`src/rtl/an_scan_ctrl.sv`:
```
// an_scan_ctrl: anode scan controller for a multiplexed 7-segment display.
// Latency: all outputs registered; en/mask/bright changes act on the next edge
//          (bright only at the next slot start).
// Backpressure: none, free-running refresh timer; en=0 parks the scan dark.
//
// Ports:
//   clk, rst      system clock, asynchronous active-high reset
//   en            scan enable; low forces IDLE (all anodes off, digit 0)
//   bright        brightness 0..15, latched at each slot start
//   blank_mask    per-digit permanent blank
//   blink_mask    per-digit blink (only when AN_SCAN_BLINK_EN is defined)
//   an_out        active-low anodes, at most one bit low
//   dig_sel       current digit index for the segment mux
//   frame_tick    one-cycle pulse after the digit index wraps to 0
//
// Optional feature macro: AN_SCAN_BLINK_EN (adds blink_mask and blink timer).
module an_scan_ctrl #(
  parameter int N_DIG        = 8,
  parameter int PRESCALE     = 100000,
  parameter int BLANK_CYC    = 64,
  parameter int BLINK_FRAMES = 256
) (
  input  logic                       clk,
  input  logic                       rst,
  input  logic                       en,
  input  logic [3:0]                 bright,
  input  logic [N_DIG-1:0]           blank_mask,
`ifdef AN_SCAN_BLINK_EN
  input  logic [N_DIG-1:0]           blink_mask,
`endif
  output logic [N_DIG-1:0]           an_out,
  output logic [$clog2(N_DIG)-1:0]   dig_sel,
  output logic                       frame_tick
);

  localparam int DW = $clog2(N_DIG);
  localparam int PW = $clog2(PRESCALE);
  localparam logic [31:0] BLANK_W = 32'(BLANK_CYC);
  localparam logic [31:0] STEP_W  = 32'((PRESCALE - BLANK_CYC) / 16);
  localparam logic [PW-1:0] PCNT_LAST = PW'(PRESCALE - 1);
  localparam logic [DW-1:0] DIG_LAST  = DW'(N_DIG - 1);

  typedef enum logic [1:0] {
    IDLE = 2'd0,
    DEAD = 2'd1,
    ON   = 2'd2,
    OFF  = 2'd3
  } state_t;

  // With no dead time a slot opens directly in ON.
  localparam state_t SLOT_FIRST = (BLANK_CYC == 0) ? ON : DEAD;

  state_t          state, state_nxt;
  logic [PW-1:0]   pcnt, pcnt_nxt;
  logic [DW-1:0]   dig_nxt;
  logic [3:0]      bright_q;
  logic            slot_start;
  logic            frame_wrap;
  logic [31:0]     on_end;
  logic            masked_nxt;
  logic [N_DIG-1:0] an_nxt;

`ifdef AN_SCAN_BLINK_EN
  localparam int BW = $clog2(BLINK_FRAMES + 1);
  logic [BW-1:0] blink_cnt;
  logic          blink_phase, blink_phase_nxt;
  logic          blink_roll;

  // The phase flips on the same edge that completes the BLINK_FRAMES-th frame,
  // so the first slot of the new frame already sees the new phase.
  assign blink_roll      = frame_wrap && (blink_cnt == BW'(BLINK_FRAMES - 1));
  assign blink_phase_nxt = blink_phase ^ blink_roll;

  always_ff @(posedge clk or posedge rst) begin
    if (rst) begin
      blink_cnt   <= '0;
      blink_phase <= 1'b0;
    end else if (frame_wrap) begin
      blink_cnt   <= blink_roll ? '0 : blink_cnt + BW'(1);
      blink_phase <= blink_phase_nxt;
    end
  end

  assign masked_nxt = blank_mask[dig_nxt] | (blink_mask[dig_nxt] & blink_phase_nxt);
`else
  assign masked_nxt = blank_mask[dig_nxt];
`endif

  // End of the lit window; at bright=15 this equals PRESCALE and is never hit,
  // so ON runs to the slot wrap.
  assign on_end = BLANK_W + (32'(bright_q) + 32'd1) * STEP_W;

  always_comb begin
    state_nxt  = state;
    pcnt_nxt   = pcnt;
    dig_nxt    = dig_sel;
    slot_start = 1'b0;
    frame_wrap = 1'b0;
    if (!en) begin
      state_nxt = IDLE;
      pcnt_nxt  = '0;
      dig_nxt   = '0;
    end else begin
      case (state)
        IDLE: begin
          state_nxt  = SLOT_FIRST;
          pcnt_nxt   = '0;
          dig_nxt    = '0;
          slot_start = 1'b1;
        end
        default: begin
          if (pcnt == PCNT_LAST) begin
            state_nxt  = SLOT_FIRST;
            pcnt_nxt   = '0;
            slot_start = 1'b1;
            if (dig_sel == DIG_LAST) begin
              dig_nxt    = '0;
              frame_wrap = 1'b1;
            end else begin
              dig_nxt = dig_sel + DW'(1);
            end
          end else begin
            pcnt_nxt = pcnt + PW'(1);
            case (state)
              DEAD:    if (32'(pcnt_nxt) >= BLANK_W) state_nxt = ON;
              ON:      if (32'(pcnt_nxt) == on_end)  state_nxt = OFF;
              default: ;
            endcase
          end
        end
      endcase
    end
  end

  // Anodes are decoded from the next state so they switch on the same edge
  // as dig_sel, keeping the segment mux and anode aligned.
  always_comb begin
    an_nxt = '1;
    if (state_nxt == ON && !masked_nxt) an_nxt[dig_nxt] = 1'b0;
  end

  always_ff @(posedge clk or posedge rst) begin
    if (rst) begin
      state      <= IDLE;
      pcnt       <= '0;
      dig_sel    <= '0;
      an_out     <= '1;
      frame_tick <= 1'b0;
      bright_q   <= '0;
    end else begin
      state      <= state_nxt;
      pcnt       <= pcnt_nxt;
      dig_sel    <= dig_nxt;
      an_out     <= an_nxt;
      frame_tick <= frame_wrap;
      if (slot_start) bright_q <= bright;
    end
  end

endmodule

```
`config.mk`:
```
export PLATFORM = asap7
export DESIGN_NAME = an_scan_ctrl
export DESIGN_NICKNAME = d
export VERILOG_FILES = /design/src/rtl/an_scan_ctrl.sv
export SDC_FILE = /design/constraint.sdc
export NUM_CORES = 1
export LEC_CHECK = 0
export BUFFER_PORTS_ARGS = -buffer_cell BUFx2_ASAP7_75t_R
export CORE_ASPECT_RATIO = 1.75
export CORE_UTILIZATION = 65
export CORNER = WC
export CTS_CLUSTER_DIAMETER = 25
export DETAILED_ROUTE_END_ITERATION = 8
export GPL_TIMING_DRIVEN = 1
export PLACE_DENSITY = 0.87
export SYNTH_ARGS = -nofsm -noshare
export SYNTH_HDL_FRONTEND = slang
export SYNTH_SLANG_ARGS = --single-unit
```
`constraint.sdc`:
```
# times in ps, capacitances in fF
create_clock -name clk -period 1740 [get_ports clk]
set_input_delay 174 -clock clk [delete_from_list [all_inputs] [get_ports clk]]
set_output_delay 174 -clock clk [all_outputs]
set_load 3 [all_outputs]
```
==> flow_results.xml, run 1 <==
<?xml version="1.0" encoding="UTF-8"?>
<metrics>
  <group name="finish">
    <metric name="finalNetCount" unit="">363</metric>
    <metric name="num_antenna_cells" unit="">0</metric>
    <metric name="post-route-cell-area" unit="µm²">46.3</metric>
    <metric name="multiInputGateArea" unit="µm²">25.4</metric>
    <metric name="final_layout_size_suffix_gt1_share" unit="%">36.2</metric>
    <metric name="sequential_cell_area" unit="µm²">13.3</metric>
    <metric name="syn_to_final_growth" unit="%">12.2</metric>
    <metric name="n_fill_cell" unit="">337</metric>
    <metric name="layoutNonFillerInstCount" unit="">424</metric>
    <metric name="leading_cell_types_in_the_layout_fill_and_taps_excluded" unit="">DFFASRHQNx1, TIEHIx1, BUFx2</metric>
  </group>
  <group name="worst_setup_path">
    <metric name="critPathLaunch" unit="">pcnt[0]$_DFF_PP0_</metric>
    <metric name="timing.rr.start" unit="">pcnt[0]$_DFF_PP0_</metric>
    <metric name="delay_of_the_slowest_cell_on_the_worst_path" unit="ps">138</metric>
    <metric name="critPathSlowestCell" unit="">DFFASRHQNx1</metric>
    <metric name="critPathKind" unit="">reg2reg</metric>
    <metric name="critical_path.max_fanout" unit="">12</metric>
    <metric name="reg2reg_setup_slack" unit="ps">947</metric>
    <metric name="worst_path_arrival" unit="ps">840</metric>
    <metric name="endpoint_class_of_the_critical_path" unit="">register</metric>
    <metric name="crit_top_cell" unit="">OR5x1</metric>
    <metric name="worst_r2r_path_depth" unit="">8</metric>
    <metric name="crit_chain" unit="">OR5x1 &gt; OR3x1 &gt; XOR2x2 &gt; XNOR2x2 &gt; OR5x1 &gt; OR5x1 &gt; OA21x2 &gt; NAND3x2</metric>
    <metric name="r2r_end" unit="">an_out[7]$_DFF_PP1_</metric>
    <metric name="crit_required" unit="ps">1787</metric>
    <metric name="startpoint_class_of_the_critical_path" unit="">register</metric>
    <metric name="timing.critical_path.to" unit="">an_out[7]$_DFF_PP1_</metric>
  </group>
  <group name="clock_network">
    <metric name="clock_tree.htree_level_count" unit="">2</metric>
    <metric name="cts_tree" unit="">built</metric>
    <metric name="clkSlewWorstSetupHoldPaths" unit="ps">53</metric>
    <metric name="clk-insertion-delay-late" unit="ps">80</metric>
    <metric name="cts_hold_buffers" unit="">0</metric>
    <metric name="post_cts_resized" unit="">0</metric>
    <metric name="cts_setup_buffers" unit="">0</metric>
    <metric name="clk_root_buffer_cell" unit="">BUFx2</metric>
    <metric name="cts_inserted_buffers" unit="">5</metric>
    <metric name="numClockSinks" unit="">35</metric>
    <metric name="clk_path_buf_depth" unit="">2</metric>
  </group>
  <group name="global_routing">
    <metric name="grt_max_degree" unit="">36</metric>
    <metric name="first_global_vias" unit="">2690</metric>
    <metric name="total_routing_resource_utilization_after_global_routing" unit="%">9.75</metric>
    <metric name="grt_first_pass_wirelength" unit="µm">1260</metric>
    <metric name="final_global_route_overflow_total" unit="">0</metric>
  </group>
  <group name="timing">
    <metric name="setup_violations" unit="">0</metric>
    <metric name="fin_crit_sh" unit="%">45.6</metric>
    <metric name="holdWs" unit="ps">118</metric>
    <metric name="setup_tns" unit="ps">0</metric>
    <metric name="timing.final.hold_violations" unit="">0</metric>
    <metric name="tightestPinTransition" unit="ps">257</metric>
    <metric name="fin_skew" unit="ps">9.03</metric>
    <metric name="worst_slew_margin_rel" unit="%">19.7</metric>
    <metric name="timing_max_transition_violations_final" unit="">0</metric>
    <metric name="rsz0062_at_grt" unit="">no</metric>
    <metric name="fmaxAchievable" unit="GHz">1.26</metric>
    <metric name="finalWorstPathRequiredPeriod" unit="ps">793</metric>
  </group>
  <group name="yosys">
    <metric name="post_synth.cell_area_avg" unit="µm²">0.140</metric>
    <metric name="synth-async-reset-ratio" unit="%">100</metric>
    <metric name="ys_seq_area_share" unit="%">32.1</metric>
    <metric name="netlist.area_leader.share" unit="%">32.1</metric>
    <metric name="post_synth_main_area_contributors" unit="">DFFASRHQNx1, XNOR2x2, NAND3x2, AND2x2, XOR2x2</metric>
    <metric name="postSynthRegisterBits" unit="">35</metric>
    <metric name="syn_inst" unit="">294</metric>
    <metric name="synth.largest_area_cell" unit="">DFFASRHQNx1</metric>
    <metric name="synth-main-ff-cell" unit="">DFFASRHQNx1</metric>
    <metric name="number_of_warnings_printed_during_yosys_synthesis" unit="">1</metric>
    <metric name="synthesis.area" unit="µm²">41.3</metric>
    <metric name="ys_types" unit="">40</metric>
  </group>
  <group name="routing">
    <metric name="wirelength_m2" unit="µm">236</metric>
    <metric name="detail_route.wirelength" unit="µm">773</metric>
    <metric name="drcViolationCount" unit="">0</metric>
    <metric name="ant_nets" unit="">0</metric>
    <metric name="amount_of_wire_on_m4_after_detailed_routing" unit="µm">48</metric>
    <metric name="dr.max_layer_used" unit="">M5</metric>
    <metric name="routed-via-count" unit="">2791</metric>
    <metric name="routed_via_density" unit="">6.58</metric>
    <metric name="number_of_detailed_routing_iterations_run_before_antenna_repair" unit="">2</metric>
    <metric name="drt-initial-drc-count" unit="">55</metric>
    <metric name="m3_wirelength" unit="µm">466</metric>
    <metric name="wl_per_cell" unit="µm">1.82</metric>
  </group>
  <group name="floorplanning">
    <metric name="fp.dieW" unit="µm">8.02</metric>
    <metric name="design.die.area" unit="µm²">101</metric>
    <metric name="initial_core_util" unit="%">67.1</metric>
    <metric name="core" unit="µm²">61.5</metric>
    <metric name="die_height" unit="µm">12.5</metric>
    <metric name="ioPinCount" unit="">27</metric>
    <metric name="row_count" unit="">38</metric>
  </group>
  <group name="place">
    <metric name="gp_routability_congestion" unit="">0.512</metric>
    <metric name="detailed_place.area" unit="µm²">45.6</metric>
    <metric name="numPortBuffers" unit="">26</metric>
    <metric name="dpl.cell_count" unit="">417</metric>
    <metric name="place.detailed.hpwl" unit="µm">614</metric>
  </group>
  <group name="min_path">
    <metric name="min_path_type" unit="">in2reg</metric>
  </group>
  <group name="pwr">
    <metric name="fin_total_pwr" unit="mW">0.0361</metric>
    <metric name="max-vdd-ir-drop" unit="mV">0.245</metric>
    <metric name="cell_area_power_density" unit="nW/µm²">780</metric>
    <metric name="total_leakage_power" unit="nW">460</metric>
  </group>
  <group name="job">
    <metric name="cap_violations" unit="">0</metric>
  </group>
  <group name="status">
    <metric name="status" unit="">completed</metric>
  </group>
</metrics>
==> area by class of cell <==
cell class	instances	share of cell area (%)
Clock buffer	6	1.23
Clock inverter	1	0.220
Inverter	29	2.80
Multi-Input combinational cell	216	54.9
Sequential cell	35	28.7
Tap cell	76	4.79
Tie cell	35	3.31
Timing Repair Buffer	26	4.09
==> worst max-delay path, delay by kind of cell, from the launching register on <==
family	cells	cell delay [ps]
AO/OA/AOI/OAI	1	94
XOR/XNOR	2	122
flip-flops	1	138
AND/OR/NAND/NOR	5	397
==> cell families after synthesis <==
| group | Yosys count | synth area share (%) |
|---|---|---|
| AOI/OAI and AO/OA | 50 | 14.7 |
| xor gates and xnor gates | 31 | 12.1 |
| adders and majority gates | 1 | 0.318 |
| buffers and inverters | 42 | 6.18 |
| DFF | 35 | 32.1 |
| other | 1 | 0.106 |
| and+or+nand+nor | 134 | 34.5 |
==> through the flow <==
stage | setup slack, ps | utilization [%]
global placement | 975 | 74.2
floorplan | 1083 | -
CTS | 951 | 75.3
detailed placement | 961 | 74.2
finish | 947 | 75.3
global route | 931 | 75.3
==> synthesized netlist by cell type, types with 4 or more instances <==
master	count
NAND2x1	21
OR2x2	7
AND2x2	25
NAND3x2	8
INVx1	28
NOR2x1	18
OA211x2	5
OAI21x1	4
XOR2x2	12
AO21x1	16
AND4x1	9
XNOR2x2	18
OR3x1	10
OR4x1	10
DFFASRHQNx1	35
BUFx2	9
AND3x1	11
OR5x1	8
OA21x2	10
==> sequential cells by signal, summed over array words and instances (netlist names) <==
signal	cells
dig_sel	3
pcnt	17
frame_tick	1
bright_q	4
state	2
an_out	8
==> where the power goes <==
| part | switching (mW) | internal [mW] | leakage, nW |
|---|---|---|---|
| clock network | 0.00627 | 0.00449 | 10.7 |
| registers | 0.00126 | 0.0127 | 77.7 |
| logic | 0.00523 | 0.00573 | 371 |
==> how the worst min path moves through the flow <==
stage | startpoint | depth (start not counted) | slack, ps | endpoint
6_report | bright[1] | 2 | 118 | bright_q[1]$_DFFE_PP0P_
2_1_floorplan | dig_sel[2]$_DFF_PP0_ | 2 | 124 | dig_sel[2]$_DFF_PP0_
3_3_place_gp | pcnt[4]$_DFF_PP0_ | 2 | 135 | pcnt[4]$_DFF_PP0_
4_1_cts | bright[3] | 2 | 116 | bright_q[3]$_DFFE_PP0P_
3_5_place_dp | pcnt[4]$_DFF_PP0_ | 2 | 137 | pcnt[4]$_DFF_PP0_
5_1_grt | bright[2] | 2 | 111 | bright_q[2]$_DFFE_PP0P_
==> metal layers <==
| layer | up-vias | track usage (%) |
|---|---|---|
| M1 | 1077 | - |
| M2 | 1532 | 17.1 |
| M3 | 162 | 24.2 |
| M4 | 20 | 1.94 |
| M5 | 0 | 3.40 |
| M6 | 0 | 0 |
| M7 | - | 0 |
No activity file was read; power rests on OpenSTA's default activity.
==> run 2: changes to the inputs <==
Settings changed: ABC_AREA from default to 1, CORE_UTILIZATION 65 to 55, PLACE_DENSITY 0.87 to 0.79.
Clock period 1740 ps to 660 ps, I/O delays scaled along.
==> run 2 against run 1 <==
Net effect: sequential cell count is the same; core utilization shrank 8.7 points; clock-buffer cell count grew 2; sequential power grew 150%; largest cell class unchanged; largest power group is now the clock network.
==> flow_results.xml, run 2 <==
<?xml version="1.0" encoding="UTF-8"?>
<metrics>
  <group name="yosys">
    <metric name="yosys-top-cells-count" unit="">INVx1, NOR2x1, NAND2x1, DFFASRHQNx1, OAI21x1</metric>
    <metric name="synth-async-reset-ratio" unit="%">100</metric>
    <metric name="number_of_warnings_printed_during_yosys_synthesis" unit="">1</metric>
    <metric name="netlist.area_leader.share" unit="%">32.2</metric>
    <metric name="synth.largest_area_cell" unit="">DFFASRHQNx1</metric>
    <metric name="synthesis.area" unit="µm²">41.2</metric>
    <metric name="post_synth.cell_area_avg" unit="µm²">0.130</metric>
    <metric name="ys_types" unit="">32</metric>
    <metric name="postSynthRegisterBits" unit="">35</metric>
    <metric name="synth-main-ff-cell" unit="">DFFASRHQNx1</metric>
    <metric name="syn_inst" unit="">318</metric>
    <metric name="ys_seq_area_share" unit="%">32.2</metric>
    <metric name="synth_most_common_cell" unit="">INVx1</metric>
    <metric name="post_synth_main_area_contributors" unit="">DFFASRHQNx1, NOR2x1, NAND2x1, XOR2x2, OAI21x1</metric>
  </group>
  <group name="clock_network">
    <metric name="clkSlewWorstSetupHoldPaths" unit="ps">32</metric>
    <metric name="clock_tree.htree_level_count" unit="">2</metric>
    <metric name="numClockSinks" unit="">35</metric>
    <metric name="cts_tree" unit="">built</metric>
    <metric name="cts_hold_buffers" unit="">0</metric>
    <metric name="clk_root_buffer_cell" unit="">BUFx4</metric>
    <metric name="clk_path_buf_depth" unit="">2</metric>
    <metric name="clk-insertion-delay-late" unit="ps">81</metric>
    <metric name="cts_inserted_buffers" unit="">5</metric>
  </group>
  <group name="global_routing">
    <metric name="grt_max_degree" unit="">36</metric>
    <metric name="globalRoutem2Util" unit="%">15.3</metric>
    <metric name="total_routing_resource_utilization_after_global_routing" unit="%">8.90</metric>
    <metric name="grt_first_pass_wirelength" unit="µm">1260</metric>
    <metric name="first_global_vias" unit="">2738</metric>
    <metric name="gr-usage-m4" unit="%">2.30</metric>
    <metric name="grt-busiest-layer" unit="">M3</metric>
    <metric name="final_global_route_overflow_total" unit="">0</metric>
    <metric name="grt_util_m3" unit="%">21.7</metric>
  </group>
  <group name="floorplanning">
    <metric name="die_height" unit="µm">13.5</metric>
    <metric name="ioPinCount" unit="">27</metric>
    <metric name="design.die.area" unit="µm²">115</metric>
    <metric name="core" unit="µm²">73.5</metric>
    <metric name="initial_core_util" unit="%">56.1</metric>
    <metric name="fp.dieW" unit="µm">8.55</metric>
    <metric name="row_count" unit="">42</metric>
  </group>
  <group name="finish">
    <metric name="layout_commonest_cell" unit="">INVx1</metric>
    <metric name="syn_to_final_growth" unit="%">18.6</metric>
    <metric name="final_layout_size_suffix_gt1_share" unit="%">28.1</metric>
    <metric name="largest_registers" unit="">pcnt: 17 flops, an_out: 8 flops, bright_q: 4 flops</metric>
    <metric name="num_antenna_cells" unit="">0</metric>
    <metric name="registers.top_by_ff_count" unit="">pcnt</metric>
    <metric name="number_of_flip_flops_under_the_largest_register_name" unit="">17</metric>
    <metric name="finalNetCount" unit="">409</metric>
    <metric name="fin_util" unit="%">66.5</metric>
    <metric name="leading_cell_types_in_the_layout_fill_and_taps_excluded" unit="">INVx1, BUFx2, NOR2x1</metric>
  </group>
  <group name="min_path">
    <metric name="hold_start" unit="">bright[2]</metric>
    <metric name="min_to" unit="">bright_q[2]$_DFFE_PP0P_</metric>
    <metric name="min_path_type" unit="">in2reg</metric>
    <metric name="worst_hold_path.num_cells" unit="">2</metric>
  </group>
  <group name="timing">
    <metric name="setup_violations" unit="">0</metric>
    <metric name="finalWorstPathRequiredPeriod" unit="ps">626</metric>
    <metric name="crit_path_setup_slack_layout" unit="ps">33.7</metric>
    <metric name="fin_crit_sh" unit="%">94.9</metric>
    <metric name="fin_skew" unit="ps">5.63</metric>
    <metric name="worst_slew_margin_rel" unit="%">19.5</metric>
    <metric name="fmaxAchievable" unit="GHz">1.60</metric>
    <metric name="rsz0062_at_grt" unit="">no</metric>
    <metric name="timing_max_transition_violations_final" unit="">0</metric>
    <metric name="timing.final.hold_violations" unit="">0</metric>
    <metric name="tightestPinTransition" unit="ps">258</metric>
  </group>
  <group name="routing">
    <metric name="detail_route.wirelength" unit="µm">753</metric>
    <metric name="number_of_detailed_routing_iterations_run_before_antenna_repair" unit="">2</metric>
    <metric name="routed_via_density" unit="">5.71</metric>
    <metric name="drcViolationCount" unit="">0</metric>
    <metric name="ant_nets" unit="">0</metric>
    <metric name="wl_per_cell" unit="µm">1.57</metric>
    <metric name="routed-via-count" unit="">2734</metric>
    <metric name="drt-initial-drc-count" unit="">39</metric>
  </group>
  <group name="pwr">
    <metric name="fin_total_pwr" unit="mW">0.111</metric>
    <metric name="max-vdd-ir-drop" unit="mV">1.19</metric>
    <metric name="total_leakage_power" unit="nW">492</metric>
    <metric name="cell_area_power_density" unit="nW/µm²">2260</metric>
  </group>
  <group name="worst_setup_path">
    <metric name="r2r_end" unit="">an_out[4]$_DFF_PP1_</metric>
    <metric name="critical_path.max_fanout" unit="">8</metric>
    <metric name="worst_r2r_path_depth" unit="">16</metric>
    <metric name="timing.rr.start" unit="">pcnt[1]$_DFF_PP0_</metric>
    <metric name="worst_path_arrival" unit="ps">680</metric>
    <metric name="endpoint_class_of_the_critical_path" unit="">register</metric>
    <metric name="reg2reg_setup_slack" unit="ps">34</metric>
    <metric name="startpoint_class_of_the_critical_path" unit="">register</metric>
    <metric name="critPathKind" unit="">reg2reg</metric>
    <metric name="crit_required" unit="ps">714</metric>
  </group>
  <group name="place">
    <metric name="place_ws" unit="ps">-5.24</metric>
    <metric name="place.detailed.hpwl" unit="µm">624</metric>
    <metric name="gp_routability_congestion" unit="">0.559</metric>
    <metric name="numPortBuffers" unit="">26</metric>
  </group>
  <group name="status">
    <metric name="status" unit="">completed</metric>
  </group>
  <group name="job">
    <metric name="cap_violations" unit="">0</metric>
  </group>
</metrics>
-- run 2: changes by cell type in the layout (fill, tap and decap cells not counted), moves of 13 or more --
cell     before  now
OAI21x1       4   20
AND2x2       25   10
XNOR2x2      18    2
NOR2x1       18   39
AOI21x1       2   15
NAND2x1      21   38
INVx1        27   46
-- run 2: report_power, final --
part / switching (mW) / internal (mW)
clock: 0.0173 / 0.0255
sequential: 0.00143 / 0.0332
combinational: 0.0188 / 0.0139
total: 0.0376 / 0.0726
-- run 2: metrics by stage --
stage | instances | hold slack [ps] | TNS, ps | instance area [µm²]
after floorplan | 352 | 74.8 | 0 | 42.7
after global placement | 464 | 103 | -0.0220 | 47.1
after detailed placement | 464 | 103 | -29.7 | 47.1
after CTS | 472 | 12.3 | 0 | 48.2
after global routing | 479 | 9.05 | 0 | 48.9
final | 479 | 13.7 | 0 | 48.9
-- run 2: per-layer routing --
layer	wire length, µm	up-vias
M7	0	-
M6	0	0
M5	23	0
M4	43	19
M3	464	96
M2	221	1510
M1	-	1109
-- run 2: layout make-up --
| class | count | area [µm²] |
|---|---|---|
| clock buffers | 8 | 1.12 |
| fillers | 407 | 24.6 |
| inverters | 56 | 2.71 |
| multi-input cells | 219 | 24.7 |
| flip-flops and latches | 35 | 13.3 |
| well taps | 84 | 2.45 |
| tie cells | 35 | 1.53 |
| repair buffers | 42 | 3.13 |
-- run 2: logic make-up after synthesis --
kind of cell,Yosys count,synth area share (%)
AO/OA/AOI/OAI,53,14.0
XOR/XNOR,18,7.04
adder cells (fa/ha/maj),1,0.318
buffers and inverters,64,8.27
flip-flops,35,32.2
other,1,0.106
AND/OR/NAND/NOR,146,38.1
-- run 2: repair_timing --
action                     in CTS  in global routing
resized for setup               1                  2
pin swaps                       0                  4
cloned                          0                  1
setup buffers                   0                  6
setup endpoints to repair       8                  8
-- run 2: how the worst max path moves through the flow --
stage                            from  depth (start not counted)                   to
floorplan           pcnt[0]$_DFF_PP0_                         12  an_out[0]$_DFF_PP1_
finish              pcnt[1]$_DFF_PP0_                         16  an_out[4]$_DFF_PP1_
detailed placement  pcnt[1]$_DFF_PP0_                         15  an_out[4]$_DFF_PP1_
global route        pcnt[0]$_DFF_PP0_                         16  an_out[4]$_DFF_PP1_
global placement    pcnt[3]$_DFF_PP0_                         15  an_out[5]$_DFF_PP1_
CTS                 pcnt[1]$_DFF_PP0_                         12  an_out[4]$_DFF_PP1_
-- run 2: critical path, stage by stage, from the launching register on --
cell and delay (ps):
DFFASRHQNx1 112, NOR2x2 46, NAND3x2 41, INVx3 26, AND3x1 50, NAND2x2 27, INVx2 18, NAND2x1 20
XOR2x1 42, NOR2x1 43, INVx2 29, AOI21x1 24, NOR2x1 21, NAND2x1 21, AOI21x1 20, BUFx6f 36
NAND2x1 19
==> run 3: changes to the inputs <==
Settings changed: CORE_UTILIZATION 55 to 56, CTS_BUF_LIST from default to BUFx4_ASAP7_75t_R BUFx8_ASAP7_75t_R, PLACE_DENSITY 0.79 to 0.8.
==> run 3 against run 2 <==
Net effect: sequential cell count unchanged; sequential share of layout area increased by 0.065 points; fmax decreased by 1.2%; combinational power about the same; critical endpoint is now an_out[2]$_DFF_PP1_; final area decreased by 0.24%; cell count increased by 0.63%; non-clock buffer count increased by 6; die area decreased by 1.5%.
==> flow_results.xml, run 3 (same netlist as run 2, synthesis figures left out) <==
<?xml version="1.0" encoding="UTF-8"?>
<metrics>
  <group name="timing">
    <metric name="fmaxAchievable" unit="GHz">1.58</metric>
    <metric name="holdWs" unit="ps">12.3</metric>
    <metric name="finalWorstPathRequiredPeriod" unit="ps">634</metric>
    <metric name="tightestPinTransition" unit="ps">255</metric>
    <metric name="timing.final.hold_violations" unit="">0</metric>
    <metric name="fin_crit_sh" unit="%">96.1</metric>
    <metric name="fin_skew" unit="ps">4.81</metric>
    <metric name="worst_slew_margin_rel" unit="%">20.4</metric>
    <metric name="setup_tns" unit="ps">0</metric>
    <metric name="setup_violations" unit="">0</metric>
    <metric name="timing_max_transition_violations_final" unit="">0</metric>
    <metric name="crit_path_setup_slack_layout" unit="ps">26.0</metric>
  </group>
  <group name="min_path">
    <metric name="hold_start" unit="">bright[3]</metric>
    <metric name="min_path_type" unit="">in2reg</metric>
  </group>
  <group name="finish">
    <metric name="fin_util" unit="%">68.6</metric>
    <metric name="registers.top_by_ff_count" unit="">pcnt</metric>
    <metric name="number_of_flip_flops_under_the_largest_register_name" unit="">17</metric>
    <metric name="layout_commonest_cell" unit="">BUFx2</metric>
    <metric name="largest_registers" unit="">pcnt: 17 flops, an_out: 8 flops, bright_q: 4 flops</metric>
    <metric name="syn_to_final_growth" unit="%">18.3</metric>
    <metric name="finalNetCount" unit="">414</metric>
    <metric name="layoutNonFillerInstCount" unit="">482</metric>
    <metric name="final_layout_size_suffix_gt1_share" unit="%">29.3</metric>
    <metric name="num_antenna_cells" unit="">0</metric>
    <metric name="leading_cell_types_in_the_layout_fill_and_taps_excluded" unit="">BUFx2, INVx1, NOR2x1</metric>
  </group>
  <group name="job">
    <metric name="cap_violations" unit="">0</metric>
  </group>
  <group name="global_routing">
    <metric name="grt-busiest-layer" unit="">M3</metric>
    <metric name="gr-usage-m4" unit="%">2.44</metric>
    <metric name="globalRoutem2Util" unit="%">14.9</metric>
    <metric name="grt_max_degree" unit="">36</metric>
    <metric name="grt_util_m3" unit="%">22.1</metric>
    <metric name="first_global_vias" unit="">2691</metric>
    <metric name="total_routing_resource_utilization_after_global_routing" unit="%">8.87</metric>
    <metric name="grt_first_pass_wirelength" unit="µm">1240</metric>
    <metric name="final_global_route_overflow_total" unit="">0</metric>
  </group>
  <group name="floorplanning">
    <metric name="row_count" unit="">41</metric>
    <metric name="core" unit="µm²">71.1</metric>
    <metric name="die_height" unit="µm">13.4</metric>
    <metric name="ioPinCount" unit="">27</metric>
    <metric name="initial_core_util" unit="%">58.0</metric>
    <metric name="design.die.area" unit="µm²">113</metric>
    <metric name="fp.dieW" unit="µm">8.49</metric>
  </group>
  <group name="clock_network">
    <metric name="clk_path_buf_depth" unit="">2</metric>
    <metric name="clk-insertion-delay-late" unit="ps">81</metric>
    <metric name="numClockSinks" unit="">35</metric>
    <metric name="clkSlewWorstSetupHoldPaths" unit="ps">33</metric>
    <metric name="cts_tree" unit="">built</metric>
    <metric name="clock_tree.htree_level_count" unit="">2</metric>
    <metric name="cts_inserted_buffers" unit="">5</metric>
    <metric name="clk_root_buffer_cell" unit="">BUFx4</metric>
  </group>
  <group name="pwr">
    <metric name="total_leakage_power" unit="nW">488</metric>
    <metric name="power.clock.fraction" unit="%">30.9</metric>
    <metric name="net-switching-power" unit="mW">0.0379</metric>
    <metric name="p_comb_share" unit="%">33.5</metric>
    <metric name="max-vdd-ir-drop" unit="mV">0.835</metric>
    <metric name="cell_area_power_density" unit="nW/µm²">2010</metric>
    <metric name="seq_power_share" unit="%">35.6</metric>
    <metric name="cell_internal_pwr" unit="mW">0.0594</metric>
    <metric name="sw_frac_of_total" unit="%">38.8</metric>
  </group>
  <group name="worst_setup_path">
    <metric name="crit_required" unit="ps">709</metric>
    <metric name="worst_path_arrival" unit="ps">683</metric>
    <metric name="timing.rr.start" unit="">pcnt[1]$_DFF_PP0_</metric>
    <metric name="critPathKind" unit="">reg2reg</metric>
    <metric name="critPathLaunch" unit="">pcnt[1]$_DFF_PP0_</metric>
    <metric name="endpoint_class_of_the_critical_path" unit="">register</metric>
    <metric name="startpoint_class_of_the_critical_path" unit="">register</metric>
    <metric name="critical_path.max_fanout" unit="">8</metric>
  </group>
  <group name="place">
    <metric name="place_ws" unit="ps">0.157</metric>
    <metric name="place.detailed.hpwl" unit="µm">628</metric>
    <metric name="gp_routability_congestion" unit="">0.555</metric>
    <metric name="numPortBuffers" unit="">26</metric>
    <metric name="dpl.cell_count" unit="">463</metric>
  </group>
  <group name="routing">
    <metric name="drt-initial-drc-count" unit="">39</metric>
    <metric name="number_of_detailed_routing_iterations_run_before_antenna_repair" unit="">3</metric>
    <metric name="amount_of_wire_on_m4_after_detailed_routing" unit="µm">49</metric>
    <metric name="drcViolationCount" unit="">0</metric>
    <metric name="ant_nets" unit="">0</metric>
    <metric name="m3_wirelength" unit="µm">470</metric>
    <metric name="routed-via-count" unit="">2729</metric>
    <metric name="routed_via_density" unit="">5.66</metric>
    <metric name="wl_per_cell" unit="µm">1.55</metric>
    <metric name="wirelength_m2" unit="µm">208</metric>
    <metric name="detail_route.wirelength" unit="µm">748</metric>
  </group>
  <group name="status">
    <metric name="status" unit="">completed</metric>
  </group>
</metrics>
run 3: cell types whose count changed in the layout (fill, tap and decap cells not counted), sizes merged:
| cell | before | now |
|---|---|---|
| INV | 56 | 59 |
| NAND3 | 14 | 13 |
| BUF | 50 | 53 |
run 3: worst max-delay path: stages (launching register included):
cell	delay [ps]
DFFASRHQNx1	104
NOR2x2	38
NAND3x2	52
NOR2x2	44
NAND3x2	32
NOR2x1	38
NAND3x2	43
NAND2x1	32
XOR2x2	49
NOR3x1	29
NAND2x1	20
OAI21x1	29
AOI21x1	56
NAND2x1	33
run 3: stage by stage:
step	cell area [µm²]	power (mW)
after floorplan	42.7	0.0644
after global placement	47.1	0.0683
after detailed placement	47.1	0.0685
after CTS	47.9	0.0982
after global routing	48.8	0.102
final	48.8	0.0979
run 3: final timing paths:
kind | end | slack, ps | depth (start not counted)
max in group asynchronous | an_out[6]$_DFF_PP1_ | 506 | 2
worst max register to register | an_out[2]$_DFF_PP1_ | 26 | 13
worst max-delay path | an_out[2]$_DFF_PP1_ | 26 | 13
worst min register to register | pcnt[3]$_DFF_PP0_ | 117 | 2
worst min-delay path | bright_q[3]$_DFFE_PP0P_ | 12 | 2
min in group asynchronous | pcnt[15]$_DFF_PP0_ | 37 | 2
run 3: power by group through the flow:
stage | registers, mW | logic, mW | clock network [mW]
2_1_floorplan | 0.0349 | 0.0295 | 0
3_3_place_gp | 0.0358 | 0.0325 | 0
3_5_place_dp | 0.0358 | 0.0327 | 0
4_1_cts | 0.0349 | 0.0327 | 0.0306
5_1_grt | 0.0350 | 0.0347 | 0.0321
6_report | 0.0349 | 0.0328 | 0.0302
run 3: what timing repair did:
item,4_1_cts,5_1_grt
hold buffers,0,0
setup buffers,1,10
cloned,0,0
gates resized for setup,1,2
setup endpoints to repair,8,8
pin swaps,1,6
run 3: final cells by class:
class,count,area [µm²]
multi-input cells,218,24.7
clock buffers,5,0.510
inverters,56,2.70
flip-flops and latches,35,13.3
fillers,377,22.4
repair buffers,48,3.50
well taps,82,2.39
tie cells,35,1.53
clock inverters,3,0.233
run 3: per-layer routing:
layer	vias to the layer above	part of all wire, %
M6	0	0
M5	0	2.5
M1	1117	-
M3	108	63
M2	1487	28
M4	17	6.6
M7	-	0
